[config.mk]
export PLATFORM = asap7
export DESIGN_NAME = alu_arbiter_flat
export DESIGN_NICKNAME = d
export VERILOG_FILES = /design/src/rtl/alu_arbiter_pkg.sv /design/src/rtl/alu_arbiter_if.sv /design/src/rtl/alu_arb_rr.sv /design/src/rtl/alu_arbiter.sv /design/src/flat_wrapper.sv
export SDC_FILE = /design/constraint.sdc
export NUM_CORES = 1
export LEC_CHECK = 0
export ABC_AREA = 1
export ABC_CLOCK_PERIOD_IN_PS = 530
export BUFFER_PORTS_ARGS = -buffer_cell BUFx4_ASAP7_75t_R
export CORE_ASPECT_RATIO = 0.75
export CORE_MARGIN = 0.5
export CORE_UTILIZATION = 45
export CORNER = TC
export DETAILED_ROUTE_END_ITERATION = 7
export PLACE_DENSITY_LB_ADDON = 0.3
export SYNTH_ARGS = -nofsm -noshare
export SYNTH_HDL_FRONTEND = slang
export SYNTH_SLANG_ARGS = --single-unit
[constraint.sdc]
# times in ps, capacitances in fF
create_clock -name clk -period 530 [get_ports clk]
set_input_delay 53 -clock clk [delete_from_list [all_inputs] [get_ports clk]]
set_output_delay 53 -clock clk [all_outputs]
set_load 3 [all_outputs]
[src/rtl/alu_arbiter_pkg.sv]
// Shared types and constants for the two-requester ALU arbiter.
// Holds the FSM state encoding, requester index type and operand control bundle.
package alu_arbiter_pkg;

    localparam int DATA_WIDTH_DEFAULT = 32;
    localparam int NUM_REQ            = 2;

    typedef enum logic [1:0] {
        IDLE = 2'd0,
        EXEC = 2'd1,
        RESP = 2'd2
    } state_t;

    typedef logic [0:0] req_idx_t;

    typedef struct packed {
        logic       funct7;
        logic [2:0] alu_op;
        logic [2:0] funct3;
    } alu_ctrl_t;

    function automatic req_idx_t onehot_to_idx(input logic [NUM_REQ-1:0] onehot);
        req_idx_t idx;
        idx = '0;
        for (int i = 0; i < NUM_REQ; i++) begin
            if (onehot[i]) begin
                idx = req_idx_t'(i);
            end
        end
        return idx;
    endfunction

endpackage

[src/rtl/alu_arbiter_if.sv]
// Bundle of request, response and shared-ALU signals around the arbiter.
// slave is the arbiter side; master is the requester/ALU environment side.
interface alu_arbiter_if
    import alu_arbiter_pkg::*;
#(
    parameter int DATA_WIDTH = DATA_WIDTH_DEFAULT
);

    logic                  req0_valid_i;
    logic                  req0_ready_o;
    logic [DATA_WIDTH-1:0] req0_a_i;
    logic [DATA_WIDTH-1:0] req0_b_i;
    logic                  req0_funct7_i;
    logic [2:0]            req0_alu_op_i;
    logic [2:0]            req0_funct3_i;

    logic                  req1_valid_i;
    logic                  req1_ready_o;
    logic [DATA_WIDTH-1:0] req1_a_i;
    logic [DATA_WIDTH-1:0] req1_b_i;
    logic                  req1_funct7_i;
    logic [2:0]            req1_alu_op_i;
    logic [2:0]            req1_funct3_i;

    logic                  rsp0_valid_o;
    logic                  rsp0_ready_i;
    logic [DATA_WIDTH-1:0] rsp0_data_o;
    logic                  rsp0_zero_o;

    logic                  rsp1_valid_o;
    logic                  rsp1_ready_i;
    logic [DATA_WIDTH-1:0] rsp1_data_o;
    logic                  rsp1_zero_o;

    logic [DATA_WIDTH-1:0] alu_a_o;
    logic [DATA_WIDTH-1:0] alu_b_o;
    logic                  alu_funct7_o;
    logic [2:0]            alu_op_o;
    logic [2:0]            alu_funct3_o;
    logic [DATA_WIDTH-1:0] alu_result_i;
    logic                  alu_zero_i;

    modport slave (
        input  req0_valid_i, req0_a_i, req0_b_i, req0_funct7_i, req0_alu_op_i, req0_funct3_i,
        input  req1_valid_i, req1_a_i, req1_b_i, req1_funct7_i, req1_alu_op_i, req1_funct3_i,
        output req0_ready_o, req1_ready_o,
        output rsp0_valid_o, rsp0_data_o, rsp0_zero_o,
        output rsp1_valid_o, rsp1_data_o, rsp1_zero_o,
        input  rsp0_ready_i, rsp1_ready_i,
        output alu_a_o, alu_b_o, alu_funct7_o, alu_op_o, alu_funct3_o,
        input  alu_result_i, alu_zero_i
    );

    modport master (
        output req0_valid_i, req0_a_i, req0_b_i, req0_funct7_i, req0_alu_op_i, req0_funct3_i,
        output req1_valid_i, req1_a_i, req1_b_i, req1_funct7_i, req1_alu_op_i, req1_funct3_i,
        input  req0_ready_o, req1_ready_o,
        input  rsp0_valid_o, rsp0_data_o, rsp0_zero_o,
        input  rsp1_valid_o, rsp1_data_o, rsp1_zero_o,
        output rsp0_ready_i, rsp1_ready_i,
        input  alu_a_o, alu_b_o, alu_funct7_o, alu_op_o, alu_funct3_o,
        output alu_result_i, alu_zero_i
    );

endinterface

[src/rtl/alu_arb_rr.sv]
// Two-way round-robin grant: a lone valid always wins, a tie goes to ptr.
// Purely combinational; the caller owns and advances the pointer.
module alu_arb_rr
    import alu_arbiter_pkg::*;
(
    input  logic [NUM_REQ-1:0] valid,
    input  req_idx_t           ptr,
    output logic [NUM_REQ-1:0] grant
);

    generate
        for (genvar gi = 0; gi < NUM_REQ; gi++) begin : g_grant
            localparam int OTHER = NUM_REQ - 1 - gi;
            assign grant[gi] = valid[gi] && (!valid[OTHER] || (ptr == req_idx_t'(gi)));
        end
    endgenerate

endmodule

[src/rtl/alu_arbiter.sv]
// Arbitrates two requesters onto one shared combinational ALU, one transaction at a time.
// IDLE grants and latches operands, EXEC captures the ALU return, RESP holds it until consumed.
module alu_arbiter
    import alu_arbiter_pkg::*;
#(
    parameter int DATA_WIDTH = DATA_WIDTH_DEFAULT
) (
    input  logic         clk,
    input  logic         reset,
    alu_arbiter_if.slave bus
);

    logic [NUM_REQ-1:0]    req_valid;
    logic [NUM_REQ-1:0]    rsp_ready;
    logic [NUM_REQ-1:0]    grant;
    logic [DATA_WIDTH-1:0] req_a    [NUM_REQ];
    logic [DATA_WIDTH-1:0] req_b    [NUM_REQ];
    alu_ctrl_t             req_ctrl [NUM_REQ];

    state_t                state_reg;
    req_idx_t              ptr_reg;
    req_idx_t              grant_reg;
    logic [DATA_WIDTH-1:0] a_reg;
    logic [DATA_WIDTH-1:0] b_reg;
    alu_ctrl_t             ctrl_reg;
    logic [DATA_WIDTH-1:0] res_data_reg;
    logic                  res_zero_reg;

    req_idx_t              grant_idx;
    logic                  in_idle;
    logic [NUM_REQ-1:0]    rsp_valid;
    logic [DATA_WIDTH-1:0] rsp_data [NUM_REQ];
    logic [NUM_REQ-1:0]    rsp_zero;

    assign req_valid   = {bus.req1_valid_i, bus.req0_valid_i};
    assign rsp_ready   = {bus.rsp1_ready_i, bus.rsp0_ready_i};
    assign req_a[0]    = bus.req0_a_i;
    assign req_a[1]    = bus.req1_a_i;
    assign req_b[0]    = bus.req0_b_i;
    assign req_b[1]    = bus.req1_b_i;
    assign req_ctrl[0] = '{funct7: bus.req0_funct7_i, alu_op: bus.req0_alu_op_i, funct3: bus.req0_funct3_i};
    assign req_ctrl[1] = '{funct7: bus.req1_funct7_i, alu_op: bus.req1_alu_op_i, funct3: bus.req1_funct3_i};

    alu_arb_rr u_rr (
        .valid (req_valid),
        .ptr   (ptr_reg),
        .grant (grant)
    );

    assign grant_idx = onehot_to_idx(grant);

    // Ready is a same-cycle acknowledgement, so it is gated by reset as well as state.
    assign in_idle          = (state_reg == IDLE) && !reset;
    assign bus.req0_ready_o = in_idle && grant[0];
    assign bus.req1_ready_o = in_idle && grant[1];

    always_ff @(posedge clk or posedge reset) begin
        if (reset) begin
            state_reg    <= IDLE;
            ptr_reg      <= '0;
            grant_reg    <= '0;
            a_reg        <= '0;
            b_reg        <= '0;
            ctrl_reg     <= '0;
            res_data_reg <= '0;
            res_zero_reg <= 1'b0;
        end else begin
            case (state_reg)
                IDLE: begin
                    if (|grant) begin
                        a_reg     <= req_a[grant_idx];
                        b_reg     <= req_b[grant_idx];
                        ctrl_reg  <= req_ctrl[grant_idx];
                        grant_reg <= grant_idx;
                        ptr_reg   <= ~grant_idx;
                        state_reg <= EXEC;
                    end
                end
                EXEC: begin
                    res_data_reg <= bus.alu_result_i;
                    res_zero_reg <= bus.alu_zero_i;
                    state_reg    <= RESP;
                end
                RESP: begin
                    if (rsp_ready[grant_reg]) begin
                        state_reg <= IDLE;
                    end
                end
                default: begin
                    state_reg <= IDLE;
                end
            endcase
        end
    end

    // The shared ALU only ever sees the latched operands, never the live request inputs.
    assign bus.alu_a_o      = a_reg;
    assign bus.alu_b_o      = b_reg;
    assign bus.alu_funct7_o = ctrl_reg.funct7;
    assign bus.alu_op_o     = ctrl_reg.alu_op;
    assign bus.alu_funct3_o = ctrl_reg.funct3;

    generate
        for (genvar gi = 0; gi < NUM_REQ; gi++) begin : g_rsp
            assign rsp_valid[gi] = (state_reg == RESP) && (grant_reg == req_idx_t'(gi));
            assign rsp_data[gi]  = rsp_valid[gi] ? res_data_reg : '0;
            assign rsp_zero[gi]  = rsp_valid[gi] && res_zero_reg;
        end
    endgenerate

    assign bus.rsp0_valid_o = rsp_valid[0];
    assign bus.rsp0_data_o  = rsp_data[0];
    assign bus.rsp0_zero_o  = rsp_zero[0];
    assign bus.rsp1_valid_o = rsp_valid[1];
    assign bus.rsp1_data_o  = rsp_data[1];
    assign bus.rsp1_zero_o  = rsp_zero[1];

endmodule

[src/flat_wrapper.sv]
// flat-port wrapper written by rule: the top's interface ports become plain ports
module alu_arbiter_flat import alu_arbiter_pkg::*;
#(
    parameter int DATA_WIDTH = DATA_WIDTH_DEFAULT
)
  (clk, reset, bus_req0_valid_i, bus_req0_a_i, bus_req0_b_i, bus_req0_funct7_i, bus_req0_alu_op_i, bus_req0_funct3_i, bus_req1_valid_i, bus_req1_a_i, bus_req1_b_i, bus_req1_funct7_i, bus_req1_alu_op_i, bus_req1_funct3_i, bus_req0_ready_o, bus_req1_ready_o, bus_rsp0_valid_o, bus_rsp0_data_o, bus_rsp0_zero_o, bus_rsp1_valid_o, bus_rsp1_data_o, bus_rsp1_zero_o, bus_rsp0_ready_i, bus_rsp1_ready_i, bus_alu_a_o, bus_alu_b_o, bus_alu_funct7_o, bus_alu_op_o, bus_alu_funct3_o, bus_alu_result_i, bus_alu_zero_i);
  alu_arbiter_if #(.DATA_WIDTH(DATA_WIDTH)) bus_i ();
  input  logic clk;
  input  logic reset;
  input wire logic [$bits(bus_i.req0_valid_i)-1:0] bus_req0_valid_i;
  input wire logic [$bits(bus_i.req0_a_i)-1:0] bus_req0_a_i;
  input wire logic [$bits(bus_i.req0_b_i)-1:0] bus_req0_b_i;
  input wire logic [$bits(bus_i.req0_funct7_i)-1:0] bus_req0_funct7_i;
  input wire logic [$bits(bus_i.req0_alu_op_i)-1:0] bus_req0_alu_op_i;
  input wire logic [$bits(bus_i.req0_funct3_i)-1:0] bus_req0_funct3_i;
  input wire logic [$bits(bus_i.req1_valid_i)-1:0] bus_req1_valid_i;
  input wire logic [$bits(bus_i.req1_a_i)-1:0] bus_req1_a_i;
  input wire logic [$bits(bus_i.req1_b_i)-1:0] bus_req1_b_i;
  input wire logic [$bits(bus_i.req1_funct7_i)-1:0] bus_req1_funct7_i;
  input wire logic [$bits(bus_i.req1_alu_op_i)-1:0] bus_req1_alu_op_i;
  input wire logic [$bits(bus_i.req1_funct3_i)-1:0] bus_req1_funct3_i;
  output wire logic [$bits(bus_i.req0_ready_o)-1:0] bus_req0_ready_o;
  output wire logic [$bits(bus_i.req1_ready_o)-1:0] bus_req1_ready_o;
  output wire logic [$bits(bus_i.rsp0_valid_o)-1:0] bus_rsp0_valid_o;
  output wire logic [$bits(bus_i.rsp0_data_o)-1:0] bus_rsp0_data_o;
  output wire logic [$bits(bus_i.rsp0_zero_o)-1:0] bus_rsp0_zero_o;
  output wire logic [$bits(bus_i.rsp1_valid_o)-1:0] bus_rsp1_valid_o;
  output wire logic [$bits(bus_i.rsp1_data_o)-1:0] bus_rsp1_data_o;
  output wire logic [$bits(bus_i.rsp1_zero_o)-1:0] bus_rsp1_zero_o;
  input wire logic [$bits(bus_i.rsp0_ready_i)-1:0] bus_rsp0_ready_i;
  input wire logic [$bits(bus_i.rsp1_ready_i)-1:0] bus_rsp1_ready_i;
  output wire logic [$bits(bus_i.alu_a_o)-1:0] bus_alu_a_o;
  output wire logic [$bits(bus_i.alu_b_o)-1:0] bus_alu_b_o;
  output wire logic [$bits(bus_i.alu_funct7_o)-1:0] bus_alu_funct7_o;
  output wire logic [$bits(bus_i.alu_op_o)-1:0] bus_alu_op_o;
  output wire logic [$bits(bus_i.alu_funct3_o)-1:0] bus_alu_funct3_o;
  input wire logic [$bits(bus_i.alu_result_i)-1:0] bus_alu_result_i;
  input wire logic [$bits(bus_i.alu_zero_i)-1:0] bus_alu_zero_i;
  assign bus_i.req0_valid_i = bus_req0_valid_i;
  assign bus_i.req0_a_i = bus_req0_a_i;
  assign bus_i.req0_b_i = bus_req0_b_i;
  assign bus_i.req0_funct7_i = bus_req0_funct7_i;
  assign bus_i.req0_alu_op_i = bus_req0_alu_op_i;
  assign bus_i.req0_funct3_i = bus_req0_funct3_i;
  assign bus_i.req1_valid_i = bus_req1_valid_i;
  assign bus_i.req1_a_i = bus_req1_a_i;
  assign bus_i.req1_b_i = bus_req1_b_i;
  assign bus_i.req1_funct7_i = bus_req1_funct7_i;
  assign bus_i.req1_alu_op_i = bus_req1_alu_op_i;
  assign bus_i.req1_funct3_i = bus_req1_funct3_i;
  assign bus_req0_ready_o = bus_i.req0_ready_o;
  assign bus_req1_ready_o = bus_i.req1_ready_o;
  assign bus_rsp0_valid_o = bus_i.rsp0_valid_o;
  assign bus_rsp0_data_o = bus_i.rsp0_data_o;
  assign bus_rsp0_zero_o = bus_i.rsp0_zero_o;
  assign bus_rsp1_valid_o = bus_i.rsp1_valid_o;
  assign bus_rsp1_data_o = bus_i.rsp1_data_o;
  assign bus_rsp1_zero_o = bus_i.rsp1_zero_o;
  assign bus_i.rsp0_ready_i = bus_rsp0_ready_i;
  assign bus_i.rsp1_ready_i = bus_rsp1_ready_i;
  assign bus_alu_a_o = bus_i.alu_a_o;
  assign bus_alu_b_o = bus_i.alu_b_o;
  assign bus_alu_funct7_o = bus_i.alu_funct7_o;
  assign bus_alu_op_o = bus_i.alu_op_o;
  assign bus_alu_funct3_o = bus_i.alu_funct3_o;
  assign bus_i.alu_result_i = bus_alu_result_i;
  assign bus_i.alu_zero_i = bus_alu_zero_i;
  alu_arbiter #(.DATA_WIDTH(DATA_WIDTH)) u_core (.clk(clk), .reset(reset), .bus(bus_i));
endmodule
Word-level counts from Yosys, hierarchy flattened
Index checks and enable logic that the tools add are counted.

Bits in registers: 108. Bits of input ports: 181. Output and inout port bits: 141. Word-level logic and storage cells: 55.

Magnitude comparators: 2. Equality and inequality tests: 4. Mux-type cells: 17. Bitwise gates (word level): 4. Reductions and logical operators: 18.

Operators by type and width (count): 32-bit two-way mux (8); 7-bit two-way mux (3); 1-bit logical AND (9); 2-bit case mux with 3 select lines (1); 2-bit two-way mux (2); 2-bit AND reduction (2); 1-bit logical NOT (3); 1-bit two-way mux (3); 1-bit NOT (3); 2-bit by 1-bit == test with 1-bit output, second input constant (1); 2-bit == test, second input constant (1); 2-bit greater-or-equal comparator, second input constant (1); 2-bit logical NOT (1); 1-bit logical OR (2); 1-bit by 2-bit less-than comparator with 1-bit output, second input constant (1); 2-bit by 1-bit inequality test with 1-bit output, second input constant (1); 2-bit inequality test, second input constant (1); 1-bit NOT with 2-bit output (1); 2-bit OR reduction (1).

Longest topological paths before layout
Gate-level depths: netlist of run 1.

Depth in word-level cells: 8. Depth in mapped cells: 7. Gate-level depth less buffers: 5.

Hierarchy
From an unflattened synthesis of run 1, not the netlist that was laid out.

Cells, all modules: 854. Area total of the unflattened synthesis: 105.734 um^2.

By module, submodules not included: alu_arbiter (times used 1, cells an instance 849, area an instance 105.340 um^2, sequential area each 40.941 um^2); alu_arb_rr (times used 1, cells an instance 5, area an instance 0.394 um^2, sequential area each 0.000 um^2).

Worst setup path after synthesis of run 1
No wires, ideal clock.

Path kind: in2out. Start point: in reset. End point: out bus_req1_ready_o. Arrival: 472.5 ps. Data required time: 477.0 ps. Path slack: 4.5 ps. Stages: 2. Cell sequence: INVx1 -> AND4x1.

Word-level cells in the longest chain between the ends: 3.

RTL lines: from (decl) (RTL line flat_wrapper.sv:9) `input logic reset;`; 1-bit logical NOT (RTL line alu_arbiter.sv:53) `assign in_idle = (state_reg == IDLE) && !reset;`; 1-bit logical AND (RTL line alu_arbiter.sv:53); 1-bit logical AND (RTL line alu_arbiter.sv:55) `assign bus.req1_ready_o = in_idle && grant[1];`; to (decl) (RTL line flat_wrapper.sv:23) `output wire logic [$bits(bus_i.req1_ready_o)-1:0] bus_req1_ready_o;`.

Every way passes these cells.

Worst setup path after layout of run 1
Start point: reg u_core.ptr_reg. End point: out bus_req0_ready_o.

Word-level cells in the longest chain between the ends: 4.

RTL lines: from (decl) (RTL line alu_arbiter.sv:21) `req_idx_t ptr_reg;`; from (signal assigned) (RTL line alu_arbiter.sv:75) `ptr_reg <= ~grant_idx;`; 1-bit NOT (RTL line alu_arb_rr.sv:14) `assign grant[gi] = valid[gi] && (!valid[OTHER] || (ptr == req_idx_t'(gi)));`; 1-bit logical OR (RTL line alu_arb_rr.sv:14); 1-bit logical AND (RTL line alu_arb_rr.sv:14); 1-bit logical AND (RTL line alu_arbiter.sv:54) `assign bus.req0_ready_o = in_idle && grant[0];`; to (decl) (RTL line flat_wrapper.sv:22) `output wire logic [$bits(bus_i.req0_ready_o)-1:0] bus_req0_ready_o;`.

Every way passes these cells.

==> flow_metrics.tcl, run 1 <==
set metrics [dict create \
    clk_latency_ps 68 \
    hp-start "bus_rsp1_ready_i" \
    grt_max_degree 109 \
    antenna_left 0 \
    avgRoutedWirePerCell_um 1.94 \
    n_antenna_cell 0 \
    status "complete, no violations" \
    cts_buffers 9 \
    drt-initial-drc-count 155 \
    final_common_cell "BUFx4" \
    max_freq_mhz 2180 \
    m2_length_um 996 \
    regToRegSetupSlack_ps 134 \
    drcViolationCount 0 \
    power.density_nw_per_um2 10300 \
    synth_cell_types 23 \
    syn_inst 933 \
    wl_m3_um 1270 \
    dieArea_um2 284 \
    synth-seq-cells 108 \
    relSlewSlack_pct 32.7 \
    mostFrequentLayoutCells "BUFx4, INVx1, NAND2x1" \
    vias 9078 \
    dr_wl_m4_um 319 \
    cts_sinks 108 \
    nNetsFinal 1497 \
    std_cell_rows 50 \
    leakagePower_nw 113 \
    worstSetupEndpointType "output pin" \
    wirelength_um 2760 \
    cts_htree_levels 3 \
    grt_setup_unrepaired "no" \
    r2r-end "u_core.bus.alu_a_o[23]$_DFFE_PP0P_" \
    ys_seq_area_share_pct 36.3 \
    async_flop_share_pct 100 \
    period_minus_slack_ps 459 \
    yosys_most_used_dff "DFFASRHQNx1" \
    min_path_type "primary input to flop" \
    cts_resized 0 \
    ios 322 \
    cts_max_path_buffers 2 \
    fin_crit_sh_pct 86.6 \
    worstPathArrival_ps 406 \
    cts_hold_buf 0 \
    port-buffer-count 321 \
    cts_tree "done" \
    cap_violations 0 \
    reg2reg_from "u_core.ptr_reg$_DFFE_PP0P_" \
    globalplace.congestion 0.564 \
    holdPathEnd "u_core.state_reg[1]$_DFFE_PP0P_" \
    worst_slew_pin_slew_ps 215 \
    initial_utilization_pct 45.9 \
    hold_slack_ps 13.7 \
    postCtsSetupRepairBufs 0 \
    hold_path_depth 3 \
    path_max_fanout 19 \
    final_core_util_pct 61.4 \
    r2r_cells 5 \
    grt_pass1_vias 8767 \
    syn-cell-area_um2 113 \
    cp-start-kind "flop" \
    layout-drive-gt1-share_pct 32.5 \
    die_w_um 19.3 \
    core-area_um2 246 \
    syn_avg_cell_area_um2 0.121 \
    clk_pin_slew_ps 31 \
    grt_pass1_wl_um 4360 \
    yosysWarnings 1 \
    setup_viol 0 \
    cts_root_buf "BUFx4" \
    hpwl_um 2010 \
    hold_viol 0 \
    skew_ps 4.43 \
    timing.setup.tns_ps 0 \
    crit_required_ps 477 \
    drv_slew 0 \
    n_fill_cell 1390 \
    fp.dieH_um 14.7 \
    grt_use_total_pct 12.1 \
    dr.pass1.iters 4 \
    grt_overflow 0 \
    vdd_ir_drop_max_v 0.00293 \
    syn2layout_area_growth_pct 33.7 \
    viasPerCell 6.39 \
    setup.worst_path.class "flop to output pin" \
]
-- how the worst max path moves through the flow --
stage | from | endpoint | depth (start not counted)
3_3_place_gp | u_core.ptr_reg$_DFFE_PP0P_ | u_core.bus.alu_a_o[25]$_DFFE_PP0P_ | 5
6_report | u_core.ptr_reg$_DFFE_PP0P_ | bus_req0_ready_o | 5
4_1_cts | u_core.ptr_reg$_DFFE_PP0P_ | bus_req0_ready_o | 5
3_5_place_dp | u_core.ptr_reg$_DFFE_PP0P_ | u_core.bus.alu_a_o[23]$_DFFE_PP0P_ | 5
2_1_floorplan | reset | bus_req1_ready_o | 2
5_1_grt | u_core.ptr_reg$_DFFE_PP0P_ | bus_req0_ready_o | 5
-- kinds of logic after synthesis --
family | after synthesis | share of synthesized area [%]
flops | 108 | 36.3
simple gates | 254 | 20.0
buf+inv | 320 | 15.1
other cells | 1 | 0.0388
compound gates | 250 | 28.6
-- per-stage QoR --
step	worst slack, ps	cell area [um^2]	power (mW)	cells
finish	70.8	151	1.55	1421
global route	51.0	151	1.61	1421
CTS	68.2	151	1.56	1421
detailed placement	145	149	1.41	1405
global placement	150	149	1.41	1405
floorplan	4.52	118	1.16	1040
-- power by group --
part | leakage [nW] | switching [mW] | internal (mW)
registers | 18.3 | 0.0440 | 0.401
clock network | 2.47 | 0.0877 | 0.0571
logic | 92.2 | 0.571 | 0.389
-- final cells by class --
cell class	instances	area (um^2)	area share (%)
inverter	251	11.1	7.34
tap	100	2.92	1.93
tie	108	4.72	3.13
timing repair buffer	334	34.2	22.7
sequential	108	40.9	27.1
multi-input combinational	504	54.9	36.4
clock inverter	4	0.685	0.454
clock buffer	12	1.47	0.976
-- cells in the mapped netlist (6+ instances only) --
master	count	share of area, %
OAI21x1	73	7.5
NAND2x1	145	11
BUFx2	43	2.8
AND3x1	33	2.6
AND2x2	67	5.2
BUFx4f	7	0.72
BUFx3	12	0.93
AOI211x1	71	11
AOI21x1	71	7.3
DFFASRHQNx1	108	36
AO21x1	34	2.6
BUFx6f	6	0.78
INVx1	249	9.6
-- layer usage --
layer  part of all wire (%)  vias up  global-route usage [%]
M2                       36     4686                    27.8
M5                      6.5        0                    4.25
M4                       12      237                    4.53
M7                        0        -                       0
M3                       46      660                    23.0
M1                        -     3495                       -
M6                        0        0                       0
-- worst max-delay path, stage by stage (launching register included) --
cell	delay, ps
DFFASRHQNx1	136
NAND2x2	99
NAND2x1	21
NAND2x1	31
NOR2x1	17
BUFx4	31
Note: power is estimated with default switching activity, not from simulation.
==> run 2: changes to the inputs <==
- ABC_AREA: 1 -> default
==> run 2 against run 1 <==
Combinational power is 16% lower. Worst hold slack got worse by 7.9 ps. Global-route usage is 0.41 points higher. Routed wire length is 28% lower. Flip-flop and latch count unchanged. Largest cell class is now sequential cells. Largest power group unchanged.
==> flow_metrics.tcl, run 2 <==
set metrics [dict create \
    status "complete, no violations" \
    max_freq_mhz 2330 \
    avgRoutedWirePerCell_um 2.03 \
    dr_wl_m4_um 295 \
    synth_most_common_cell "INVx1" \
    critPathTopFamily "buffers and inverters" \
    cts_root_buf "BUFx4" \
    regToRegSetupSlack_ps 188 \
    cts_hold_buf 0 \
    min_path_type "primary input to async pin" \
    drt-initial-drc-count 203 \
    cts_buffers 9 \
    wl_m3_um 887 \
    yosysTopAreaCell "DFFASRHQNx1" \
    hold_viol 0 \
    hpwl_um 1530 \
    drcViolationCount 0 \
    globalplace.congestion 0.609 \
    cpMostUsedCell "BUFx3" \
    syn_avg_cell_area_um2 0.157 \
    multi_input_area_um2 26.1 \
    synthTopCellsByArea "DFFASRHQNx1, AO222x2, NOR2x1" \
    post-place-ws_ps 181 \
    cts_htree_levels 3 \
    stdcell_count 974 \
    layout-drive-gt1-share_pct 51.2 \
    n_antenna_cell 0 \
    crit_required_ps 477 \
    ys_seq_area_share_pct 54.1 \
    die_w_um 16.0 \
    synth_top_cells_by_count "INVx1, DFFASRHQNx1, AO222x2" \
    grt_setup_unrepaired "no" \
    critPathSlowestCell "DFFASRHQNx1" \
    worstSetupEndpointType "output pin" \
    grt_max_degree 77 \
    vias 6543 \
    dr.pass1.iters 3 \
    async_flop_share_pct 100 \
    worstPathArrival_ps 376 \
    drv_slew 0 \
    fp.dieH_um 12.2 \
    skew_ps 4.22 \
    final_common_cell "BUFx4" \
    cts_tree "done" \
    setup_slack_ps 101 \
    grt_pass1_vias 6364 \
    vdd_ir_drop_max_v 0.00461 \
    cts_resized 0 \
    core-area_um2 165 \
    leakagePower_nw 90.2 \
    viasPerCell 6.72 \
    port-buffer-count 321 \
    syn_inst 482 \
    path_max_fanout 35 \
    nNetsFinal 1068 \
    regArea_um2 40.9 \
    cts_sinks 108 \
    initial_utilization_pct 45.9 \
    wirelength_um 1980 \
    period_minus_slack_ps 429 \
    critPathBufInv 4 \
    mostFrequentLayoutCells "BUFx4, INVx1, DFFASRHQNx1, TIEHIx1, AO222x2" \
    cp-start-kind "flop" \
    synth_top_area_share_pct 54.1 \
    postCtsSetupRepairBufs 0 \
    cap_violations 0 \
    clk_pin_slew_ps 29 \
    yosys_most_used_dff "DFFASRHQNx1" \
    setup_viol 0 \
    yosysWarnings 1 \
    m2_length_um 647 \
    fin_crit_sh_pct 81.0 \
    slowest_delay_ps 68 \
    worst_slew_pin_slew_ps 233 \
    power.density_nw_per_um2 12500 \
    syn2layout_area_growth_pct 51.2 \
    relSlewSlack_pct 27.1 \
    clk_latency_ps 66 \
    timing.setup.tns_ps 0 \
    syn-cell-area_um2 75.7 \
    cts_max_path_buffers 2 \
    setup.worst_path.class "flop to output pin" \
    n_fill_cell 776 \
    synth-seq-cells 108 \
    synth_cell_types 18 \
    dieArea_um2 195 \
    grt_use_total_pct 12.5 \
    std_cell_rows 41 \
    antenna_left 0 \
    grt_pass1_wl_um 3180 \
    ios 322 \
    grt_overflow 0 \
    dp_cells 958 \
    routed.top_layer "M5" \
    crit_chain "BUFx3 > INVx1 > OR3x1 > BUFx3 > NOR2x1 > BUFx4" \
]
-- run 2: final timing paths --
| path | from | end | cells after the start |
|---|---|---|---|
| min in group clk | bus_req1_b_i[29] | u_core.bus.alu_b_o[29]$_DFFE_PP0P_ | 2 |
| min reg2reg | u_core.ptr_reg$_DFFE_PP0P_ | u_core.ptr_reg$_DFFE_PP0P_ | 1 |
| min | reset | u_core.state_reg[1]$_DFFE_PP0P_ | 2 |
| max in group asynchronous | reset | u_core.res_data_reg[31]$_DFFE_PP0P_ | 3 |
| max reg2reg | u_core.state_reg[1]$_DFFE_PP0P_ | u_core.bus.alu_b_o[11]$_DFFE_PP0P_ | 4 |
| max | u_core.state_reg[0]$_DFFE_PP0P_ | bus_rsp1_data_o[6] | 6 |
-- run 2: final cells by class --
| type | count | area share [%] |
|---|---|---|
| Tie cell | 108 | 4.13 |
| Sequential cell | 108 | 35.8 |
| Timing Repair Buffer | 329 | 29.3 |
| Clock inverter | 4 | 0.331 |
| Tap cell | 82 | 2.09 |
| Clock buffer | 12 | 1.26 |
| Inverter | 112 | 4.31 |
| Multi-Input combinational cell | 219 | 22.8 |
-- run 2: layer usage --
metal	track usage, %	up-vias
M7	0	-
M6	0	0
M5	5.57	0
M4	6.92	196
M3	22.2	635
M2	27.7	3356
M1	-	2356
-- run 2: power by group --
group	leakage, nW	switching [mW]	internal (mW)	total (mW)
sequential	19.0	0.0718	0.415	0.487
combinational	68.9	0.392	0.414	0.806
clock	2.25	0.0799	0.0538	0.134
total	90.2	0.544	0.883	1.43
-- run 2: logic make-up after synthesis --
group | count (synthesis) | synth area share (%)
AOI/OAI and AO/OA | 110 | 21.8
buffers and inverters | 154 | 11.4
DFF | 108 | 54.1
other | 1 | 0.0578
and+or+nand+nor | 109 | 12.7
-- run 2: stage by stage --
step	power, mW	area, um^2	util, %	hold WS [ps]
6_report	1.43	114	69.3	5.85
5_1_grt	1.47	114	69.3	5.78
4_1_cts	1.43	114	69.3	9.00
3_5_place_dp	1.30	113	68.2	64.9
3_3_place_gp	1.29	113	68.2	64.0
2_1_floorplan	1.04	80.3	-	61.2
==> run 3: changes to the inputs <==
- ABC_CLOCK_PERIOD_IN_PS: 530 -> 370
- CORE_UTILIZATION: 45 -> 42
- clock period: 530 -> 370 ps (I/O delays scaled with it)
==> run 3 against run 2 <==
Flip-flop and latch count stayed put. Via count grew 11%. Core utilization rose by 2.4 points. Total power is 55% higher. Cell area up 9.8%. Critical path type unchanged. Critical endpoint unchanged.
==> flow_metrics.tcl, run 3 (synthesis gave the netlist of run 2 again) <==
set metrics [dict create \
    setup.worst_path.class "flop to output pin" \
    cts_max_path_buffers 2 \
    status "complete, no violations" \
    syn2layout_area_growth_pct 66.0 \
    crit_chain "INVx1 > OR3x1 > BUFx4 > NOR2x1 > BUFx4" \
    power.density_nw_per_um2 17600 \
    ios 322 \
    min_path_type "primary input to flop" \
    period_minus_slack_ps 347 \
    post-place-ws_ps 70.5 \
    grt_pass1_wl_um 3340 \
    nNetsFinal 1220 \
    clk_latency_ps 67 \
    grt_use_total_pct 12.5 \
    wirelength_um 2170 \
    port-buffer-count 321 \
    drt-initial-drc-count 189 \
    n_fill_cell 838 \
    worstPathArrival_ps 310 \
    cts_htree_levels 3 \
    critPathBufInv 3 \
    viasPerCell 6.44 \
    path_max_fanout 34 \
    skew_ps 4.71 \
    use_m4_pct 7.00 \
    grt_max_degree 64 \
    grt_busiest_layer "M2" \
    worstSetupEndpointType "output pin" \
    dieArea_um2 208 \
    m3_usage_pct 22.0 \
    gr-usage-m2_pct 28.3 \
    mostFrequentLayoutCells "BUFx4, BUFx2, INVx1" \
    hp-start "bus_rsp0_ready_i" \
    vdd_ir_drop_max_v 0.00817 \
    drcViolationCount 0 \
    setup_slack_ps 23.3 \
    cp-start-kind "flop" \
    multi_input_area_um2 26.2 \
    drv_slew 0 \
    grt_overflow 0 \
    cts_buffers 9 \
    critPathTopFamily "buffers and inverters" \
    critPathSlowestCell "DFFASRHQNx1" \
    hold_viol 0 \
    cpMostUsedCell "BUFx4" \
    dr.pass1.iters 4 \
    final_common_cell "BUFx4" \
    cts_root_buf "BUFx4" \
    clk_pin_slew_ps 30 \
    cap_violations 0 \
    fin_crit_sh_pct 93.7 \
    grt_setup_unrepaired "no" \
    antenna_left 0 \
    core-area_um2 175 \
    max_freq_mhz 2880 \
    cts_tree "done" \
    startpoint "u_core.state_reg[0]$_DFFE_PP0P_" \
    die_w_um 16.5 \
    n_antenna_cell 0 \
    fp.dieH_um 12.6 \
    regArea_um2 40.9 \
    slowest_delay_ps 71 \
    globalplace.congestion 0.574 \
    timing.setup.tns_ps 0 \
    worst_slew_pin_slew_ps 228 \
    std_cell_rows 42 \
    grt_pass1_vias 6771 \
    reg2reg_from "u_core.state_reg[0]$_DFFE_PP0P_" \
    relSlewSlack_pct 28.8 \
    vias 7260 \
    crit_required_ps 333 \
    setup_viol 0 \
    initial_utilization_pct 43.2 \
    avgRoutedWirePerCell_um 1.92 \
    hpwl_um 1520 \
    layout-drive-gt1-share_pct 58.4 \
    cts_sinks 108 \
    leakagePower_nw 101 \
]
==> run 3: cell count changes in the layout (fill, tap and decap cells not counted), sizes merged <==
cell	change
OA211	+1
BUF	+151
==> run 3: worst min-delay path, stage by stage <==
cell	delay (ps)
BUFx2	13
BUFx4	22
OAI21x1	8
AO21x1	18
==> run 3: final cells by class <==
| type | count | share of cell area (%) |
|---|---|---|
| clock buffers | 12 | 0.987 |
| clock inverters | 4 | 0.325 |
| inverters | 112 | 3.92 |
| multi-input cells | 220 | 20.8 |
| flip-flops and latches | 108 | 32.6 |
| well taps | 84 | 1.95 |
| tie cells | 108 | 3.76 |
| repair buffers | 480 | 35.6 |
==> run 3: worst paths after layout <==
kind,to,slack (ps),depth (start not counted)
setup / recovery,bus_rsp1_data_o[6],23,5
hold / removal,u_core.state_reg[1]$_DFFE_PP0P_,14,4
setup reg to reg,u_core.bus.alu_b_o[25]$_DFFE_PP0P_,57,6
hold reg to reg,u_core.grant_reg$_DFFE_PP0P_,67,1
max in group asynchronous,u_core.bus.alu_a_o[1]$_DFFE_PP0P_,279,3
min in group asynchronous,u_core.res_data_reg[30]$_DFFE_PP0P_,23,3
==> run 3: layer usage <==
layer | up-vias | wire length, um
M2 | 3744 | 705
M6 | 0 | 0
M3 | 657 | 968
M4 | 196 | 344
M7 | - | 0
M1 | 2663 | -
M5 | 0 | 149
==> run 3: power by group <==
group	leakage [nW]	internal [mW]	switching [mW]
combinational	80.4	0.721	0.605
clock	1.96	0.0652	0.117
sequential	19.0	0.595	0.107
total	101	1.38	0.829
==> run 3: timing repair <==
item / 4_1_cts / 5_1_grt
setup endpoints to repair: 30 / 46
endpoints found under the hold margin: 71 / 4
pin swaps: 1 / 0
setup buffers: 0 / 2
hold buffers: 138 / 5
cloned: 1 / 0
resized for setup: 2 / 0
==> run 3: stage by stage <==
step	power, mW	hold slack, ps	area (um^2)	cells	util, %
global route	2.28	8.71	126	1128	71.7
CTS	2.20	0.0130	125	1121	71.4
finish	2.21	13.9	126	1128	71.7
global placement	1.86	63.9	113	966	64.6
floorplan	1.49	50.5	80.4	589	-
detailed placement	1.87	65.5	113	966	64.6
